<file path="src/rtl/ram_arb_pkg.sv">
// Shared definitions for the two-requester RAM port arbiter:
// arbiter state encoding, default bus widths and requester indices.
package ram_arb_pkg;

  // Default RAM geometry (256 x 8 data RAM).
  localparam int ADDR_W_DEF = 8;
  localparam int DATA_W_DEF = 8;

  // Requester indices: r0 is the CPU datapath, r1 the external loader/debug port.
  localparam int REQ_CPU = 0;
  localparam int REQ_EXT = 1;

  // Arbiter FSM states. GNTK means requester K currently owns the RAM port.
  typedef enum logic [1:0] {
    IDLE = 2'd0,
    GNT0 = 2'd1,
    GNT1 = 2'd2
  } arb_state_e;

  // Grant state belonging to a requester index.
  function automatic arb_state_e gnt_state_of(input logic idx);
    return idx ? GNT1 : GNT0;
  endfunction

endpackage

</file>
<file path="src/rtl/ram_port_arbiter.sv">
// Round-robin arbiter sharing one 256x8 data RAM between the CPU datapath (r0)
// and an external loader/debug port (r1).
//
// Valid/ready semantics: a requester raises rK_req with rK_we/rK_addr/rK_wdata
// and holds all of them stable; the access happens (handshake) in exactly the
// cycle where rK_req && rK_gnt, one access per handshake cycle. Writes drive the
// RAM write port combinationally in that cycle; reads present the address in that
// cycle and return registered data with a one-cycle rK_rvalid pulse next cycle.
//
// A tenure lasts up to MAX_BURST handshakes while the other requester waits; with
// no competitor a tenure is unlimited. Switching owners costs no idle cycle.
//
// Optional build macro ARB_WP_EN: r1 writes below PROT_LIMIT still handshake but
// are not written to the RAM, and r1_err pulses one cycle after the handshake.
// Without the macro there is no suppression and r1_err is tied low.
module ram_port_arbiter
  import ram_arb_pkg::*;
#(
  parameter int                 ADDR_W     = ADDR_W_DEF,
  parameter int                 DATA_W     = DATA_W_DEF,
  parameter int                 MAX_BURST  = 4,
  parameter logic [ADDR_W-1:0]  PROT_LIMIT = 'h10
) (
  input  logic              clock_write,
  input  logic              reset,
  // requester 0 (CPU datapath)
  input  logic              r0_req,
  input  logic              r0_we,
  input  logic [ADDR_W-1:0] r0_addr,
  input  logic [DATA_W-1:0] r0_wdata,
  output logic              r0_gnt,
  output logic              r0_rvalid,
  output logic [DATA_W-1:0] r0_rdata,
  // requester 1 (external loader/debug port)
  input  logic              r1_req,
  input  logic              r1_we,
  input  logic [ADDR_W-1:0] r1_addr,
  input  logic [DATA_W-1:0] r1_wdata,
  output logic              r1_gnt,
  output logic              r1_rvalid,
  output logic [DATA_W-1:0] r1_rdata,
  output logic              r1_err,
  // RAM ports
  output logic              ram_we,
  output logic [ADDR_W-1:0] ram_addr_write,
  output logic [DATA_W-1:0] ram_data_write,
  output logic [ADDR_W-1:0] ram_addr_read,
  input  logic [DATA_W-1:0] ram_data_read,
  // debug: current arbiter state
  output arb_state_e        state_o
);

  // Burst counter value at which a waiting competitor takes over.
  localparam logic [3:0] BURST_LAST = 4'(MAX_BURST - 1);

  arb_state_e  state_q, state_d;
  logic [3:0]  burst_q, burst_d;
  logic        last_q, last_d;

  logic        hs0, hs1;
  logic        enter_gnt;
  logic        r1_prot;
  logic        r1_wr_block;

  logic              r0_rvalid_q, r1_rvalid_q;
  logic [DATA_W-1:0] r0_rdata_q, r1_rdata_q;

  // r1 address falls inside the protected low region.
  assign r1_prot = (r1_addr < PROT_LIMIT);

`ifdef ARB_WP_EN
  logic r1_err_q;
  // r1 write handshakes into the protected region are swallowed.
  assign r1_wr_block = hs1 && r1_we && r1_prot;
`else
  logic unused_prot;
  assign unused_prot = r1_prot;
  assign r1_wr_block = 1'b0;
`endif

  // State register: synchronous active-high reset returns to IDLE.
  always_ff @(posedge clock_write) begin
    if (reset) begin
      state_q <= IDLE;
    end else begin
      state_q <= state_d;
    end
  end

  // Next-state logic: round-robin on ties, bounded burst while the other waits.
  always_comb begin
    state_d = state_q;
    case (state_q)
      IDLE: begin
        if (r0_req && r1_req) begin
          state_d = gnt_state_of(~last_q);
        end else if (r0_req) begin
          state_d = GNT0;
        end else if (r1_req) begin
          state_d = GNT1;
        end
      end
      GNT0: begin
        if (!r0_req) begin
          state_d = r1_req ? GNT1 : IDLE;
        end else if (r1_req && (burst_q == BURST_LAST)) begin
          state_d = GNT1;
        end
      end
      GNT1: begin
        if (!r1_req) begin
          state_d = r0_req ? GNT0 : IDLE;
        end else if (r0_req && (burst_q == BURST_LAST)) begin
          state_d = GNT0;
        end
      end
      default: state_d = IDLE;
    endcase
  end

  // Output decode: grants, handshake detection and the RAM port muxes.
  always_comb begin
    r0_gnt         = (state_q == GNT0);
    r1_gnt         = (state_q == GNT1);
    // A handshake in the reset cycle is dropped: no write, no read return.
    hs0            = r0_gnt && r0_req && !reset;
    hs1            = r1_gnt && r1_req && !reset;
    ram_we         = (hs0 && r0_we) || (hs1 && r1_we && !r1_wr_block);
    // r0 addresses the RAM whenever r1 is not handshaking.
    ram_addr_write = hs1 ? r1_addr  : r0_addr;
    ram_data_write = hs1 ? r1_wdata : r0_wdata;
    ram_addr_read  = hs1 ? r1_addr  : r0_addr;
    state_o        = state_q;
  end

  // Tenure bookkeeping: restart the burst count and remember the owner on entry.
  always_comb begin
    burst_d   = burst_q;
    last_d    = last_q;
    enter_gnt = (state_d != state_q) && (state_d != IDLE);
    if (enter_gnt) begin
      burst_d = 4'd0;
      last_d  = (state_d == GNT1);
    end else if ((hs0 || hs1) && (burst_q != BURST_LAST)) begin
      burst_d = burst_q + 4'd1;
    end
  end

  // Burst counter and last-owner registers; last resets to r1 so r0 wins the first tie.
  always_ff @(posedge clock_write) begin
    if (reset) begin
      burst_q <= 4'd0;
      last_q  <= 1'b1;
    end else begin
      burst_q <= burst_d;
      last_q  <= last_d;
    end
  end

  // Read return path: capture asynchronous RAM data at the read handshake edge.
  always_ff @(posedge clock_write) begin
    if (reset) begin
      r0_rvalid_q <= 1'b0;
      r1_rvalid_q <= 1'b0;
      r0_rdata_q  <= '0;
      r1_rdata_q  <= '0;
    end else begin
      r0_rvalid_q <= hs0 && !r0_we;
      r1_rvalid_q <= hs1 && !r1_we;
      if (hs0 && !r0_we) begin
        r0_rdata_q <= ram_data_read;
      end
      if (hs1 && !r1_we) begin
        r1_rdata_q <= ram_data_read;
      end
    end
  end

`ifdef ARB_WP_EN
  // Protection error pulse, one cycle after the blocked r1 write handshake.
  always_ff @(posedge clock_write) begin
    if (reset) begin
      r1_err_q <= 1'b0;
    end else begin
      r1_err_q <= r1_wr_block;
    end
  end
  assign r1_err = r1_err_q;
`else
  assign r1_err = 1'b0;
`endif

  assign r0_rvalid = r0_rvalid_q;
  assign r1_rvalid = r1_rvalid_q;
  assign r0_rdata  = r0_rdata_q;
  assign r1_rdata  = r1_rdata_q;

endmodule

</file>
<file path="config.mk">
export PLATFORM = asap7
export DESIGN_NAME = ram_port_arbiter
export DESIGN_NICKNAME = d
export VERILOG_FILES = /design/src/rtl/ram_arb_pkg.sv /design/src/rtl/ram_port_arbiter.sv
export SDC_FILE = /design/constraint.sdc
export NUM_CORES = 1
export LEC_CHECK = 0
export ABC_AREA = 0
export BUFFER_PORTS_ARGS = -buffer_cell BUFx2_ASAP7_75t_R
export CORE_MARGIN = 2
export CORE_UTILIZATION = 40
export CORNER = BC
export DETAILED_ROUTE_END_ITERATION = 6
export GPL_TIMING_DRIVEN = 0
export HOLD_SLACK_MARGIN = 5.0
export PLACE_DENSITY = 0.75
export REMOVE_ABC_BUFFERS = 1
export SYNTH_ARGS = -nofsm -noshare
export SYNTH_HDL_FRONTEND = slang
export SYNTH_SLANG_ARGS = --single-unit
</file>
<file path="constraint.sdc">
# times in ps, capacitances in fF
create_clock -name clock_write -period 190 [get_ports clock_write]
set_clock_uncertainty 10 [all_clocks]
set_input_delay 9.5 -clock clock_write [delete_from_list [all_inputs] [get_ports clock_write]]
set_output_delay 9.5 -clock clock_write [all_outputs]
set_load 3 [all_outputs]
</file>
# Yosys cells after proc, flatten, opt, wreduce, memory -nomap -nowiden
# Index checks and enable logic that the tools add are counted.
[classes]
n_mux = 13
add_sub_neg = 1
eq_ne = 6
reduce_logical = 21
[ops]
columns = ["cell", "n"]
rows = [
  ["$mux W2", 9],
  ["$mux W8", 2],
  ["$logic_and A1 B1 Y1", 13],
  ["$pmux W2 S3", 1],
  ["$add A4 B1 Y4 const B", 1],
  ["$eq A2 B2 Y1 const B", 2],
  ["$eq A4 B2 Y1 const B", 1],
  ["$ne A4 B2 Y1 const B", 1],
  ["$logic_not A1 Y1", 3],
  ["$eq A2 B1 Y1 const B", 1],
  ["$logic_not A2 Y1", 1],
  ["$logic_or A1 B1 Y1", 2],
  ["$ne A2 B2 Y1", 1],
  ["$reduce_bool A2 Y1", 1],
  ["$reduce_or A2 Y1", 1],
  ["$mux W1", 1],
]
[totals]
input_bits = 46
register_bits = 25

# Logic depth before layout (Yosys ltp)
# Gate-level depths: netlist (run 1).
[depth]
depth_word = 8
ltp_mapped = 7
ltp_nobuf = 5

# Worst setup path before layout (run 1)
# Ideal clock, no wire load.
[synth_timing]
kind = "reg2out"
from = "register state_q[0], in the netlist state_o[0]"
to = "output port ram_addr_write[0]"
path_slack_ps = -18.6
stages_incl_launch_ff = 8
arrival_ps = 189.1
path_cell_list = "DFFHQNx1 -> INVx2 -> OR4x1 -> BUFx3 -> BUFx3 -> AND2x2 -> AO21x1 -> BUFx2"
[synth_via]
elab_chain_cells = 4
[synth_lines]
columns = ["item", "line", "rtl"]
rows = [
  ["from (decl)", "ram_port_arbiter.sv:56", "arb_state_e state_q, state_d;"],
  ["from (signal assigned)", "ram_port_arbiter.sv:86", "state_q <= state_d;"],
  ["$eq A2 B2 Y1", "ram_port_arbiter.sv:124", "r1_gnt = (state_q == GNT1);"],
  ["$logic_and A1 B1 Y1 (2 in a row)", "ram_port_arbiter.sv:127", "hs1 = r1_gnt && r1_req && !reset;"],
  ["$mux W8", "--", ""],
  ["to (decl)", "ram_port_arbiter.sv:45", "output logic [ADDR_W-1:0] ram_addr_write,"],
]
# Every way passes these cells.

# Worst setup path in the final report (run 1)
[layout_timing]
from = "register state_q[1], in the netlist state_o[1]"
to = "output port ram_addr_read[2]"
[layout_via]
elab_chain_cells = 4
[layout_lines]
columns = ["item", "line", "rtl"]
rows = [
  ["$eq A2 B2 Y1", "ram_port_arbiter.sv:124", ""],
  ["$logic_and A1 B1 Y1 (2 in a row)", "ram_port_arbiter.sv:127", ""],
  ["$mux W8", "ram_port_arbiter.sv:132", "ram_addr_read = hs1 ? r1_addr : r0_addr;"],
  ["to (decl)", "ram_port_arbiter.sv:47", "output logic [ADDR_W-1:0] ram_addr_read,"],
]
# Every way passes these cells.

==> results of run 1 <==
-- cell usage after synthesis, types with 2 or more instances --
| library cell | number | share of area (%) |
|---|---|---|
| AND2x2 | 22 | 9.5 |
| AND3x1 | 17 | 7.4 |
| AO21x1 | 30 | 13 |
| AO21x2 | 8 | 4.0 |
| BUFx2 | 11 | 4.0 |
| BUFx3 | 3 | 1.3 |
| BUFx6f | 2 | 1.4 |
| DFFHQNx1 | 25 | 36 |
| INVx1 | 23 | 5.0 |
| INVx3 | 2 | 0.72 |
| NAND2x1 | 5 | 2.2 |
| NOR2x1 | 2 | 0.87 |
| OA211x2 | 4 | 2.3 |
| OA21x2 | 4 | 2.0 |
| OAI21x1 | 2 | 1.2 |
| OR2x2 | 2 | 0.87 |
| OR3x1 | 4 | 1.7 |
| OR4x1 | 2 | 1.0 |
-- power by group through the flow --
stage,Combinational (mW),Clock [mW],Sequential (mW)
4_1_cts,0.146,0.158,0.209
2_1_floorplan,0.0681,0,0.217
6_report,0.151,0.157,0.209
3_3_place_gp,0.117,0,0.217
3_5_place_dp,0.118,0,0.217
5_1_grt,0.156,0.165,0.210
-- final timing paths --
kind	startpoint	end	slack [ps]	cells after the start
hold / removal	ram_data_read[6]	r1_rdata[6]	9	5
setup / recovery	state_o[1]	ram_addr_read[2]	-21	4
hold reg to reg	last_q	last_q	41	2
setup reg to reg	state_o[1]	r0_rdata[6]	2	6
-- layout make-up --
type / instances / area (sq um) / area share, %
tap: 50 / 1.46 / 4.52
timing repair inverter: 1 / 0.0875 / 0.271
clock buffer: 4 / 0.656 / 2.04
tie: 1 / 0.0437 / 0.136
multi-input combinational: 113 / 10.9 / 33.9
sequential: 25 / 7.32 / 22.7
inverter: 27 / 1.36 / 4.21
timing repair buffer: 134 / 10.4 / 32.2
-- worst max-delay path, delay by kind of cell, from the launching register on --
kind            cells  cell delay [ps]
simple gates        2               61
flops               1               58
compound gates      1               17
buf+inv             1               16
-- stage by stage --
step / util (%) / setup TNS [ps] / cell area [sq um] / hold WS (ps) / worst slack (ps)
2_1_floorplan: - / -294 / 18.9 / -4.53 / -20.5
3_3_place_gp: 57.0 / -870 / 27.0 / 12.5 / -36.8
3_5_place_dp: 57.0 / -808 / 27.0 / 12.5 / -34.0
4_1_cts: 66.5 / -455 / 31.5 / 7.94 / -20.8
5_1_grt: 68.0 / -602 / 32.2 / 7.34 / -26.1
6_report: 68.0 / -459 / 32.2 / 8.59 / -21.4
-- sequential cells by signal, summed over array words and instances (netlist names) --
| name | cells |
|---|---|
| burst_q | 4 |
| last_q | 1 |
| state_o | 2 |
| r1_rdata | 8 |
| r1_rvalid | 1 |
| r0_rdata | 8 |
| r0_rvalid | 1 |
-- layer usage --
metal  vias up  track usage, %  share of wire [%]
M4          50            2.90                 13
M7           -               0                  0
M3         174            11.5                 42
M5           0            3.15                7.5
M1         835               -                  -
M2        1019            13.4                 37
M6           0               0                  0
-- cells by family after synthesis --
kind of cell,share of synthesized area (%)
other,0.216
flip-flops,36.0
AO/OA/AOI/OAI,23.6
XOR/XNOR,0.793
buffers and inverters,13.1
AND/OR/NAND/NOR,26.2
-- repair_timing --
item | in CTS | in global routing
gates cloned | 2 | 3
endpoints found under the hold margin | 21 | 0
setup buffers | 5 | 4
pin swaps | 13 | 20
hold buffers | 35 | 0
endpoints found under the setup margin | 46 | 42
gates resized for setup | 30 | 11
==> flow_metrics.env, run 1 <==
export IMPL_vias_per_cell=5.85
export IMPL_clock_latency_ps=38
export IMPL_drc=0
export IMPL_outcome="finished with violations"
export IMPL_cts_made_buffers=3
export IMPL_cts_tree="done"
export IMPL_grt_max_degree=19
export IMPL_hold_violations=0
export IMPL_gp_congestion=0.541
export IMPL_path_clk_slew_ps=33
export IMPL_dieArea_sq_um=123
export IMPL_slew_headroom_pct=71.0
export IMPL_fmax_ghz=4.73
export IMPL_fp_dieH_um=11.1
export IMPL_grt_remaining_overflow=0
export IMPL_dr_first_iter_drc_count=45
export IMPL_cts_buffer_depth=2
export IMPL_crit_fanout=7
export IMPL_synth_ff_type="DFFHQNx1"
export IMPL_n_fill_cell=237
export IMPL_vias=2078
export IMPL_fin_ws_ps=-21.4
export IMPL_rsz0062_at_grt="yes"
export IMPL_netlist_area_sq_um=20.2
export IMPL_mostFrequentLayoutCell="BUFx2"
export IMPL_nets=352
export IMPL_io_pins=94
export IMPL_std_cell_rows=25
export IMPL_syn_inst=178
export IMPL_vdd_drop_max_uv=5710
export IMPL_switching_share_pct=26.1
export IMPL_core_area_sq_um=47.4
export IMPL_p_int_mw=0.382
export IMPL_die_x_um=11.1
export IMPL_fin_cells=355
export IMPL_power_total_mw=0.518
export IMPL_dr_wl_m4_um=85
export IMPL_drt_wl_total_um=670
export IMPL_finalCritPeriodShare_pct=111
export IMPL_ys_seq_elements=25
export IMPL_maxCapViolations=0
export IMPL_start_util_pct=42.7
export IMPL_critPathLaunchType="flip-flop"
export IMPL_p_switching_mw=0.135
export IMPL_synth_cell_type_count=28
export IMPL_synth_warning_count=1
export IMPL_track_usage_pct=6.32
export IMPL_antennaDiodeCount=0
export IMPL_maxSlewViolCount=0
export IMPL_m2_length_um=250
export IMPL_dr_pass1_iters=3
export IMPL_leakage_nw=22.7
export IMPL_power_frac_comb_pct=29.2
export IMPL_syn_to_final_growth_pct=59.4
export IMPL_path_class="reg -> out"
export IMPL_dr_wl_m3_um=283
export IMPL_drtAntennaViolNets=0
export IMPL_final_cell_mix="BUFx2 (107), AO21x1 (30), BUFx3 (26)"
export IMPL_final_min_clock_period_ps=211
export IMPL_clkPwrFrac_pct=30.4
export IMPL_ys_seq_area_share_pct=36.0
export IMPL_syn_area_per_cell_sq_um=0.114
export IMPL_setup_violations=25
export IMPL_critPathRequiredTime_ps=171
export IMPL_end_kind="output port"
export IMPL_max_stage_delay_ps=58
export IMPL_cp_arrival_ps=192
export IMPL_portBuffers=92
export IMPL_cts_sinks=25
export IMPL_violations="setup timing"
export IMPL_ys_async_sr_fraction_pct=0
export IMPL_power_frac_seq_pct=40.4
export IMPL_tightest_slew_ps=92.8
export IMPL_hp_class="in -> reg"
export IMPL_clockRootBuffer="BUFx2"
export IMPL_grt_pass1_wl_um=1010
export IMPL_ctsHtreeMaxLevel=1
export IMPL_crit_slowest_cell="DFFHQNx2"
export IMPL_placed_cells=304
export IMPL_wl_per_cell_um=1.89
export IMPL_p_per_area_mw_per_mm2=16100
export IMPL_dp_hpwl_um=493
export IMPL_grt_pass1_vias=1931
export IMPL_cp_cell_sequence="OR4x2, AND2x2, AO21x1, BUFx3"
export IMPL_drive_gt1_share_pct=63.6
No activity file was read; power rests on OpenSTA's default activity.
==> run 2: changes to the inputs <==
CORE_UTILIZATION = 41   (was 40)
PLACE_DENSITY = 0.76   (was 0.75)
==> run 2 against run 1 <==
Via count decreased by 0.53%. Largest cell class unchanged. The run still ends with setup timing unresolved. Critical endpoint is now ram_addr_read[6]. Register-to-register slack about the same. Critical path type unchanged. Worst setup slack improved by 2.2 ps. Cell area decreased by 1.3%. Power decreased by 13%. Sequential power about the same. Clock power decreased by 44%. Routed wire length decreased by 2.2%.
==> flow_metrics.env, run 2 (synthesis results as in run 1) <==
export IMPL_vias_per_cell=5.86
export IMPL_setup_violations=25
export IMPL_cts_tree="done"
export IMPL_grt_max_degree=19
export IMPL_clockRootBuffer="BUFx2"
export IMPL_rr_endpoint="burst_q[3]"
export IMPL_m2_length_um=208
export IMPL_start_util_pct=43.0
export IMPL_fin_ws_ps=-19.2
export IMPL_cts_buffer_depth=2
export IMPL_wl_per_cell_um=1.86
export IMPL_vdd_drop_max_uv=5480
export IMPL_cts_sinks=25
export IMPL_cts_made_buffers=3
export IMPL_hp_class="in -> reg"
export IMPL_fin_cells=353
export IMPL_r2r_start="state_o[1]"
export IMPL_dr_first_iter_drc_count=36
export IMPL_gp_congestion=0.571
export IMPL_clock_latency_ps=36
export IMPL_path_clk_slew_ps=30
export IMPL_hold_worst_slack_ps=7.92
export IMPL_drive_gt1_share_pct=63.4
export IMPL_reg2regPathDepth=6
export IMPL_crit_slowest_cell="DFFHQNx2"
export IMPL_holdPathEnd="last_q"
export IMPL_crit_fanout=6
export IMPL_io_pins=94
export IMPL_ff2ff_setup_slack_ps=4
export IMPL_drc=0
export IMPL_vias=2067
export IMPL_hold_violations=0
export IMPL_grt_remaining_overflow=0
export IMPL_topRoutingLayerUsed="M5"
export IMPL_dr_pass1_iters=2
export IMPL_nets=350
export IMPL_grt_pass1_wl_um=1010
export IMPL_hold_start="reset"
export IMPL_std_cell_rows=25
export IMPL_maxSlewViolCount=0
export IMPL_drtAntennaViolNets=0
export IMPL_ctsHtreeMaxLevel=1
export IMPL_cp_cell_sequence="OR4x2, AND2x2, AO21x1, BUFx3"
export IMPL_dp_hpwl_um=486
export IMPL_syn_to_final_growth_pct=57.3
export IMPL_placed_cells=304
export IMPL_end_kind="output port"
export IMPL_final_util_pct=67.7
export IMPL_cp_arrival_ps=190
export IMPL_final_cell_mix="BUFx2 (105), AO21x1 (30), BUFx3 (29)"
export IMPL_maxCapViolations=0
export IMPL_grt_pass1_vias=2015
export IMPL_path_class="reg -> out"
export IMPL_p_per_area_mw_per_mm2=14100
export IMPL_fp_dieH_um=11.0
export IMPL_finalCritPeriodShare_pct=110
export IMPL_tightest_slew_ps=93.2
export IMPL_leakage_nw=22.5
export IMPL_fmax_ghz=4.78
export IMPL_hold_depth=4
export IMPL_rsz0062_at_grt="yes"
export IMPL_drt_wl_total_um=655
export IMPL_critPathLaunchType="flip-flop"
export IMPL_outcome="finished with violations"
export IMPL_antennaDiodeCount=0
export IMPL_violations="setup timing"
export IMPL_portBuffers=92
export IMPL_dr_wl_m3_um=324
export IMPL_preCtsSetupSlack_ps=-36.6
export IMPL_dieArea_sq_um=122
export IMPL_die_x_um=11.0
export IMPL_max_stage_delay_ps=57
export IMPL_track_usage_pct=6.37
export IMPL_slew_headroom_pct=70.9
export IMPL_dr_wl_m4_um=43
export IMPL_final_min_clock_period_ps=209
export IMPL_core_area_sq_um=47.0
export IMPL_critPathRequiredTime_ps=171
export IMPL_mostFrequentLayoutCell="BUFx2"
==> run 2: changes by cell type in the layout (fill, tap and decap cells not counted), moves of 2 or more <==
cell / change
BUFx4f: -2
BUFx2: -2
BUFx6f: +2
BUFx3: +3
==> run 2: stage by stage <==
stage | cell area [sq um] | setup TNS [ps] | power, mW
finish | 31.8 | -429 | 0.450
global route | 31.8 | -561 | 0.461
CTS | 31.1 | -404 | 0.445
detailed placement | 27.0 | -913 | 0.335
global placement | 27.0 | -906 | 0.334
floorplan | 18.9 | -294 | 0.285
==> run 2: critical path: cells and delay by family, from the launching register on <==
family	cells	cell delay, ps
buf+inv	1	16
simple gates	2	60
compound gates	1	18
flops	1	57
==> run 2: final cells by class <==
class | count | area [sq um]
clock buffers | 4 | 0.292
fillers | 251 | 15.2
inverters | 27 | 1.36
multi-input cells | 112 | 10.8
flip-flops and latches | 25 | 7.33
well taps | 50 | 1.46
tie cells | 1 | 0.0437
repair buffers | 134 | 10.5
==> run 2: worst max path at each step <==
| stage | depth (start not counted) | end | startpoint |
|---|---|---|---|
| 4_1_cts | 4 | ram_addr_write[3] | state_o[1] |
| 6_report | 4 | ram_addr_read[6] | state_o[1] |
| 3_3_place_gp | 5 | r1_rdata[6] | state_o[0] |
| 3_5_place_dp | 5 | r1_rdata[7] | state_o[0] |
| 5_1_grt | 5 | ram_addr_read[3] | state_o[0] |
| 2_1_floorplan | 5 | r1_rdata[0] | state_o[0] |
==> run 2: timing repair <==
item,CTS,global route
hold buffers,33,1
endpoints found under the hold margin,20,1
resized for setup,29,16
pin swaps,13,18
cloned,2,1
setup buffers,7,1
endpoints found under the setup margin,46,43
==> run 2: where the power goes <==
group,switching [mW],leakage [nW],internal [mW],total (mW)
logic,0.0647,18.1,0.0874,0.152
registers,0.00446,4.21,0.205,0.210
clock network,0.0594,0.174,0.0284,0.0878
total,0.129,22.5,0.321,0.450
==> run 2: metal layers <==
metal	vias to the layer above	track usage, %
M7	-	0
M6	0	0
M5	0	4.43
M4	79	1.89
M3	166	13.8
M2	992	10.9
M1	830	-
